File: src/rtl/id_stage_param.sv
// rtl/id_stage_param.sv - decode stage with register file, hazard detection and ID/EX register
//
// Purpose: decodes the ARM-subset instruction held in IF/ID, checks its
// condition against sr, reads operands from an internal 15-entry register
// file (r15 reads as pc), detects RAW / load-use hazards and registers the
// result into the ID/EX pipeline register.
//
// Ports:
//   clk, rst                      clock, asynchronous active-high reset
//   instruction, pc, sr           IF/ID instruction, pc (+4), status {N,Z,C,V}
//   wb_en_in, wb_dest, wb_value   write-back port into the register file
//   exe_wb_en, exe_mem_r_en,
//   exe_dest                      destination info of the instruction in EXE
//   mem_wb_en, mem_dest           destination info of the instruction in MEM
//   freeze, flush                 hold / bubble the ID/EX register
//   hazard                        combinational stall request to IF and IF/ID
//   wb_en .. src2_out             registered ID/EX outputs
module id_stage_param #(
    parameter int DATA_W     = 32,
    parameter bit FORWARD_EN = 1'b1,
    parameter bit LINK_EN    = 1'b1
) (
    input  logic              clk,
    input  logic              rst,
    input  logic [31:0]       instruction,
    input  logic [DATA_W-1:0] pc,
    input  logic [3:0]        sr,
    input  logic              wb_en_in,
    input  logic [3:0]        wb_dest,
    input  logic [DATA_W-1:0] wb_value,
    input  logic              exe_wb_en,
    input  logic              exe_mem_r_en,
    input  logic [3:0]        exe_dest,
    input  logic              mem_wb_en,
    input  logic [3:0]        mem_dest,
    input  logic              freeze,
    input  logic              flush,
    output logic              hazard,
    output logic              wb_en,
    output logic              mem_r_en,
    output logic              mem_w_en,
    output logic              b,
    output logic              s,
    output logic [3:0]        exe_cmd,
    output logic [DATA_W-1:0] val_rn,
    output logic [DATA_W-1:0] val_rm,
    output logic [DATA_W-1:0] pc_out,
    output logic              imm,
    output logic [11:0]       shift_operand,
    output logic [23:0]       signed_imm_24,
    output logic [3:0]        dest,
    output logic [3:0]        src1_out,
    output logic [3:0]        src2_out
);

    typedef struct packed {
        logic              wb_en;
        logic              mem_r_en;
        logic              mem_w_en;
        logic              b;
        logic              s;
        logic [3:0]        exe_cmd;
        logic [DATA_W-1:0] val_rn;
        logic [DATA_W-1:0] val_rm;
        logic [DATA_W-1:0] pc;
        logic              imm;
        logic [11:0]       shift_operand;
        logic [23:0]       signed_imm_24;
        logic [3:0]        dest;
        logic [3:0]        src1;
        logic [3:0]        src2;
    } idex_t;

    idex_t idex_q, idex_d;

    logic [DATA_W-1:0] rf_q [0:14];
    logic [DATA_W-1:0] rf_d [0:14];

    logic [1:0] mode;
    logic [3:0] op, cond;
    logic       s_bit, imm_bit;

    logic       dec_wb_en, dec_mem_r_en, dec_mem_w_en, dec_b, dec_s;
    logic [3:0] dec_cmd;
    logic       cond_pass;
    logic       n_f, z_f, c_f, v_f;

    logic [3:0] src1, src2;
    logic       src1_used, src2_used, is_str;
    logic       hz_exe, hz_mem;
    logic       link_we;

    logic [DATA_W-1:0] rd_rn, rd_rm;

    assign mode    = instruction[27:26];
    assign op      = instruction[24:21];
    assign s_bit   = instruction[20];
    assign imm_bit = instruction[25];
    assign cond    = instruction[31:28];
    assign {n_f, z_f, c_f, v_f} = sr;

    // Opcode decode; unknown mode-00 opcodes leave every control at 0.
    always_comb begin
        dec_wb_en    = 1'b0;
        dec_mem_r_en = 1'b0;
        dec_mem_w_en = 1'b0;
        dec_b        = 1'b0;
        dec_s        = 1'b0;
        dec_cmd      = 4'b0000;
        case (mode)
            2'b00: begin
                dec_wb_en = 1'b1;
                dec_s     = s_bit;
                case (op)
                    4'b1101: dec_cmd = 4'b0001;
                    4'b1111: dec_cmd = 4'b1001;
                    4'b0100: dec_cmd = 4'b0010;
                    4'b0101: dec_cmd = 4'b0011;
                    4'b0010: dec_cmd = 4'b0100;
                    4'b0110: dec_cmd = 4'b0101;
                    4'b0000: dec_cmd = 4'b0110;
                    4'b1100: dec_cmd = 4'b0111;
                    4'b0001: dec_cmd = 4'b1000;
                    4'b1010: begin dec_cmd = 4'b0100; dec_wb_en = 1'b0; end
                    4'b1000: begin dec_cmd = 4'b0110; dec_wb_en = 1'b0; end
                    default: begin dec_wb_en = 1'b0; dec_s = 1'b0; end
                endcase
            end
            2'b01: begin
                dec_cmd      = 4'b0010;
                dec_wb_en    = s_bit;
                dec_mem_r_en = s_bit;
                dec_mem_w_en = ~s_bit;
            end
            2'b10:   dec_b = 1'b1;
            default: ;
        endcase
    end

    always_comb begin
        cond_pass = 1'b0;
        case (cond)
            4'b0000: cond_pass = z_f;
            4'b0001: cond_pass = ~z_f;
            4'b0010: cond_pass = c_f;
            4'b0011: cond_pass = ~c_f;
            4'b0100: cond_pass = n_f;
            4'b0101: cond_pass = ~n_f;
            4'b0110: cond_pass = v_f;
            4'b0111: cond_pass = ~v_f;
            4'b1000: cond_pass = c_f & ~z_f;
            4'b1001: cond_pass = ~c_f | z_f;
            4'b1010: cond_pass = (n_f == v_f);
            4'b1011: cond_pass = (n_f != v_f);
            4'b1100: cond_pass = ~z_f & (n_f == v_f);
            4'b1101: cond_pass = z_f | (n_f != v_f);
            4'b1110: cond_pass = 1'b1;
            default: cond_pass = 1'b0;
        endcase
    end

    // STR reads its store data through the second read port from the Rd field.
    assign is_str    = (mode == 2'b01) & ~s_bit;
    assign src1      = instruction[19:16];
    assign src2      = is_str ? instruction[15:12] : instruction[3:0];
    assign src1_used = ((mode == 2'b00) & (op != 4'b1101) & (op != 4'b1111)) | (mode == 2'b01);
    assign src2_used = is_str | ((mode == 2'b00) & ~imm_bit & ~instruction[4]);

    always_comb begin
        hz_exe = exe_wb_en & ((src1_used & (src1 == exe_dest)) | (src2_used & (src2 == exe_dest)));
        hz_mem = mem_wb_en & ((src1_used & (src1 == mem_dest)) | (src2_used & (src2 == mem_dest)));
        if (FORWARD_EN) begin
            hazard = exe_mem_r_en & hz_exe;
        end else begin
            hazard = hz_exe | hz_mem;
        end
    end

    // Reads: r15 is the pc; a same-cycle write-back is bypassed to the reader.
    always_comb begin
        if (src1 == 4'd15) begin
            rd_rn = pc;
        end else if (wb_en_in && wb_dest == src1) begin
            rd_rn = wb_value;
        end else begin
            rd_rn = rf_q[src1];
        end
        if (src2 == 4'd15) begin
            rd_rm = pc;
        end else if (wb_en_in && wb_dest == src2) begin
            rd_rm = wb_value;
        end else begin
            rd_rm = rf_q[src2];
        end
    end

    assign link_we = LINK_EN & cond_pass & (mode == 2'b10) & instruction[24]
                     & ~flush & ~freeze & ~hazard;

    // The link write is applied last so it wins over a write-back to r14.
    always_comb begin
        for (int i = 0; i < 15; i++) begin
            rf_d[i] = rf_q[i];
        end
        if (wb_en_in && wb_dest != 4'd15) begin
            rf_d[wb_dest] = wb_value;
        end
        if (link_we) begin
            rf_d[14] = pc;
        end
    end

    always_ff @(posedge clk or posedge rst) begin
        if (rst) begin
            for (int i = 0; i < 15; i++) begin
                rf_q[i] <= DATA_W'(i);
            end
        end else begin
            for (int i = 0; i < 15; i++) begin
                rf_q[i] <= rf_d[i];
            end
        end
    end

    // A hazard still loads the data fields; only the controls become a bubble.
    always_comb begin
        idex_d = idex_q;
        if (flush) begin
            idex_d = '0;
        end else if (!freeze) begin
            idex_d.val_rn        = rd_rn;
            idex_d.val_rm        = rd_rm;
            idex_d.pc            = pc;
            idex_d.imm           = imm_bit;
            idex_d.shift_operand = instruction[11:0];
            idex_d.signed_imm_24 = instruction[23:0];
            idex_d.dest          = instruction[15:12];
            idex_d.src1          = src1;
            idex_d.src2          = src2;
            if (cond_pass && !hazard) begin
                idex_d.wb_en    = dec_wb_en;
                idex_d.mem_r_en = dec_mem_r_en;
                idex_d.mem_w_en = dec_mem_w_en;
                idex_d.b        = dec_b;
                idex_d.s        = dec_s;
                idex_d.exe_cmd  = dec_cmd;
            end else begin
                idex_d.wb_en    = 1'b0;
                idex_d.mem_r_en = 1'b0;
                idex_d.mem_w_en = 1'b0;
                idex_d.b        = 1'b0;
                idex_d.s        = 1'b0;
                idex_d.exe_cmd  = 4'b0000;
            end
        end
    end

    always_ff @(posedge clk or posedge rst) begin
        if (rst) begin
            idex_q <= '0;
        end else begin
            idex_q <= idex_d;
        end
    end

    assign wb_en         = idex_q.wb_en;
    assign mem_r_en      = idex_q.mem_r_en;
    assign mem_w_en      = idex_q.mem_w_en;
    assign b             = idex_q.b;
    assign s             = idex_q.s;
    assign exe_cmd       = idex_q.exe_cmd;
    assign val_rn        = idex_q.val_rn;
    assign val_rm        = idex_q.val_rm;
    assign pc_out        = idex_q.pc;
    assign imm           = idex_q.imm;
    assign shift_operand = idex_q.shift_operand;
    assign signed_imm_24 = idex_q.signed_imm_24;
    assign dest          = idex_q.dest;
    assign src1_out      = idex_q.src1;
    assign src2_out      = idex_q.src2;

endmodule

File: config.mk
export PLATFORM = asap7
export DESIGN_NAME = id_stage_param
export DESIGN_NICKNAME = d
export VERILOG_FILES = /design/src/rtl/id_stage_param.sv
export SDC_FILE = /design/constraint.sdc
export NUM_CORES = 2
export LEC_CHECK = 0
export BUFFER_PORTS_ARGS = -buffer_cell BUFx2_ASAP7_75t_R
export CAP_MARGIN = 0
export CORE_MARGIN = 0.75
export CORE_UTILIZATION = 55
export CORNER = BC
export DETAILED_ROUTE_END_ITERATION = 6
export PLACE_DENSITY = 0.75
export SETUP_SLACK_MARGIN = 5.0
export SLEW_MARGIN = 20
export SYNTH_ARGS = -nofsm -noshare
export SYNTH_HDL_FRONTEND = slang
export SYNTH_SLANG_ARGS = --single-unit
File: constraint.sdc
# times in ps, capacitances in fF
create_clock -name clk -period 2470 [get_ports clk]
set_input_delay 247 -clock clk [delete_from_list [all_inputs] [get_ports clk]]
set_output_delay 247 -clock clk [all_outputs]
set_load 1 [all_outputs]
* Word level (Yosys, flattened, before mapping) *
Index checks and enable logic that the tools add are counted.

operators by class
  divide/modulo/power cells = 0
  $mul = 0
  reductions and logical operators = 14
  add/subtract/negate cells = 0
  $lt $le $gt $ge = 4
  bitwise gates (word level) = 34
  shift operators = 0
  multiplexer cells = 29
  eq/ne operators = 38

operators with widths
  operator              number
  $bwmux W480           1
  $mux W32              11
  $mux W154             2
  $bmux W32 S4          2
  $demux W32 S4         1
  $eq A4 B4 Y1 const B  14
  $pmux W4 S9           1
  $eq A4 B3 Y1 const B  7
  $and A1 B1 Y1         16
  $eq A4 B4 Y1          4
  $ge A5 B5 Y1 const B  3
  $not A4 Y5            3
  $pmux W1 S15          1
  $eq A4 B2 Y1 const B  3
  $ne A4 B4 Y1 const B  3
  $reduce_or A11 Y1     1
  $not A1 Y1            10
  $mux W9               1
  $reduce_or A9 Y1      1
  $eq A4 B1 Y1 const B  2
  $logic_not A4 Y1      2
  $pmux W4 S2           1
  $mux W1               6
  $logic_and A1 B1 Y1   5
  other kinds (13)      18

storage, ports and cells
  memories kept = 0
  input bits = 120
  latch bits = 0
  RAM bits = 0
  flip-flop bits (word level) = 634
  ROM bits = 0

* Longest topological paths before layout *
  depth in word-level cells = 13
  depth in mapped cells = 11
  mapped depth without buffers = 7

* Worst setup path after synthesis *
OpenSTA, ideal clock, no wires.

  path type = input port to output port
  start point = input port instruction[12]
  end point = output port hazard
  stages = 9
  slack = 1822.2 ps
  data arrival time = 400.8 ps
  cell sequence = BUFx4f INVx3 OR4x1 BUFx3 BUFx3 AND3x1 OR3x1 OA31x2 INVx1

between the ends
  word-level cells in the longest chain between the ends = 6

RTL lines
  item             line  source
  start, declared  25    input logic [31:0] instruction,
  $mux W4          165   assign src2 = is_str ? instruction[15:12] : instruction[3:0];
  $eq A4 B4 Y1     170   hz_exe = exe_wb_en & ((src1_used & (src1 == exe_dest)) | (src2_used & (src2 == exe_dest)));
  $and A1 B1 Y1    170
  $or A1 B1 Y1     170
  $and A1 B1 Y1    170
  $and A1 B1 Y1    173   hazard = exe_mem_r_en & hz_exe;
  end, declared    38    output logic hazard,

Every way passes these cells.

* Worst setup path after layout *
Same ends and word-level chain as after synthesis.

==> impl_metrics.ini <==
[outcome]
status = finished clean

[critical_path]
critPathCaptureType = output port
arrival_ps = 572
timing.critical_path.from_type = input port
critical_path.max_fanout = 34
crit_type = in2out
worst-endpoint-required_ps = 2223

[global_routing]
global_route.overflow_total = 0
grt_start_max_net_pins = 118
vias_in_the_first_global_route = 41700
grt_util_all_layers = 0.189
grt_first_pass_wirelength_mm = 27.1

[timing]
min_period_over_period = 0.332
slew_viol_final = 0
layout_min_cycle_time_ps = 819
max_slew.worst_pin.slew_ps = 304
worst_clock_skew_ps = 7.48
hold_viol = 0
whs_ps = 46.6
grt_setup_unrepaired = false
maxClockFrequency_ghz = 1.22
timing.final.setup_violations = 0
slew-limit-headroom = 0.0510
setup_total_negative_slack_ps = 0

[floorplanning]
core-area_um2 = 1090
boundaryPins = 275
start_util = 0.553
fp.dieArea_um2 = 1200
fp.dieW_um = 34.6
floorplan.rows = 122
die_y_um = 34.6

[placement]
place.gp.congestion = 0.591
number_of_buffers_inserted_by_port_buffering = 269
detailedPlacementHpwl_mm = 10.7

[synth]
post_synth_and_or_nand_nor_area_fraction = 0.197
synth_comb_area_leader = compound AO/OA/AOI/OAI gates
synthesis.area_um2 = 602
netlist_top_cells_area = DFFASRHQNx1_ASAP7_75t_R, NAND2x1_ASAP7_75t_R, OA21x2_ASAP7_75t_R
postSynthRegisterBits = 614
compound_gate_portion_of_the_synthesized_area = 0.318
synth_adder_area_share = 0
yosysSeqAreaShare = 0.387
ys.warnings.count = 1
synth_top_area_frac = 0.387
postSynthCellCount = 4648
netlist.top_cell.by_area = DFFASRHQNx1_ASAP7_75t_R
postSynthAreaPerCell_um2 = 0.129
number_of_distinct_library_cells_after_synthesis = 47
synth_xor_xnor_area_share = 0.00322

[detailed_routing]
detailroute.via_count = 50600
drt-vias-per-instance = 9.23
remaining_drc_errors = 0
m4_length_mm = 4.52
antenna_left = 0
routed_wl_mm = 19.4
wire_length_on_m2_mm = 5.54
m3RoutedLength_mm = 8.66
pre_repair_dr_iteration_count = 4
avgRoutedWirePerCell_um = 3.54
drt-initial-drc-count = 1870

[cts]
clk_path_buf_depth = 3
clock_pin_slew_worst_setup_and_hold_paths_ps = 14
cts.htree.levels = 2
cts_resized = 0
cts_tree = done
clock-sinks = 614
cts_setup_buffers = 0
holdBufCountCts = 0
clock_latency_ps = 76
cts_made_buffers = 34
clock_root_buffer = BUFx8_ASAP7_75t_R

[power]
cellInternalPower_uw = 808
power.switching_uw = 405
seq_power_share = 0.407
comb_power_share = 0.346
pwr-share-clk = 0.247
report.power.total_uw = 1210
power.static_leakage_uw = 0.333
switching_share = 0.333
power.density_nw_per_um2 = 1890
irDropWorstVdd_uv = 893

[layout]
multiInputGateArea_um2 = 312
post_route_cells_drive_above_1_share = 0.316
nFillCells = 5793
layout.nets = 5271
layout.area.seq_um2 = 233
antenna-diode-count = 0
synthToLayoutAreaGrowth_pct = 6.74
most_common_cell_after_layout_fill_and_taps_aside = NAND2x1_ASAP7_75t_R
final_cell_mix = NAND2x1_ASAP7_75t_R, DFFASRHQNx1_ASAP7_75t_R, TIEHIx1_ASAP7_75t_R

[hold_path]
min-delay-path-class = reg2reg

[job]
drv.max_cap_violation_count = 0
path summary, 6_finish.rpt:
| kind | slack (ps) | end | cells after the start | startpoint |
|---|---|---|---|---|
| worst max-delay path | 1651 | hazard | 8 | instruction[12] |
| worst min-delay path | 47 | val_rm[18]$_DFFE_PP0P_ | 2 | val_rm[18]$_DFFE_PP0P_ |
| worst max register to register | 2257 | val_rm[31]$_DFFE_PP0P_ | 6 | rf_q[447]$_DFFE_PP0P_ |
| worst min register to register | 47 | val_rm[18]$_DFFE_PP0P_ | 2 | val_rm[18]$_DFFE_PP0P_ |
| max in group asynchronous | 2009 | rf_q[129]$_DFFE_PP1P_ | 4 | rst |
| min in group asynchronous | 197 | rf_q[470]$_DFFE_PP0P_ | 2 | rst |
worst max-delay path, stage by stage:
cell and delay [ps]:
BUFx2_ASAP7_75t_R 46, INVx3_ASAP7_75t_R 85, OR4x2_ASAP7_75t_R 82, AND3x1_ASAP7_75t_R 23, OR3x1_ASAP7_75t_R 21, OA31x2_ASAP7_75t_R 22
INVx1_ASAP7_75t_R 8, BUFx2_ASAP7_75t_R 14
area by class of cell:
| class | instances | area share |
|---|---|---|
| multi-input cells | 3102 | 0.486 |
| well taps | 306 | 0.0139 |
| flip-flops and latches | 614 | 0.362 |
| repair buffers | 339 | 0.0422 |
| inverters | 446 | 0.0307 |
| clock buffers | 54 | 0.0218 |
| tie cells | 614 | 0.0418 |
| clock inverters | 7 | 0.000862 |
per-stage QoR:
stage	utilization	area (um^2)	cells	setup WS, ps
after global placement	0.576	627	5416	1659
after detailed placement	0.576	627	5416	1658
after floorplan	-	629	5261	613
final	0.590	642	5482	1651
after CTS	0.589	641	5477	1658
after global routing	0.590	642	5482	1649
synth_stat cells (all sizes together):
master and count:
OR4 39, AND2 159, AO22 32, NOR2 37, AOI21 2, OAI22 64
DFFASRHQN 614, NAND2 732, OAI21 47, AO222 1, OR3 164, OR2 35
AO32 120, INV 446, NOR3 2, AND4 12, AOI211 2, TIEHI 1
OA211 393, AO221 2, BUF 485, AO31 21, XNOR2 6, OA22 1
OA21 551, OR5 8, AOI22 2, NAND3 2, OA31 37, AND5 3
AO21 480, XOR2 6, AND3 142
state kept, by name, indices dropped and copies added (netlist names), 4 cells and up:
| signal | count |
|---|---|
| shift_operand | 11 |
| exe_cmd | 4 |
| src2_out | 4 |
| val_rm | 32 |
| signed_imm_24 | 13 |
| pc_out | 32 |
| rf_q | 480 |
| val_rn | 32 |
cell families after synthesis:
logic type      Yosys count
flops                   614
other cells               1
xor+xnor                 12
compound gates         1755
buf+inv                 931
simple gates           1335
layer usage:
metal | part of all wire | vias to the layer above | global-route usage
M4 | 0.23 | 678 | 0.0989
M3 | 0.45 | 6298 | 0.359
M2 | 0.29 | 27200 | 0.438
M7 | 0.00026 | - | 0.000466
M5 | 0.032 | 49 | 0.0356
M1 | - | 16400 | -
M6 | 0.0027 | 2 | 0.00205
power by group through the flow:
| stage | registers [uW] | clock network, uW | logic, uW |
|---|---|---|---|
| global placement | 500 | 0 | 406 |
| finish | 494 | 299 | 420 |
| global route | 497 | 307 | 432 |
| floorplan | 514 | 0 | 361 |
| CTS | 493 | 297 | 411 |
| detailed placement | 499 | 0 | 410 |
(Power assumes the default switching activity.)
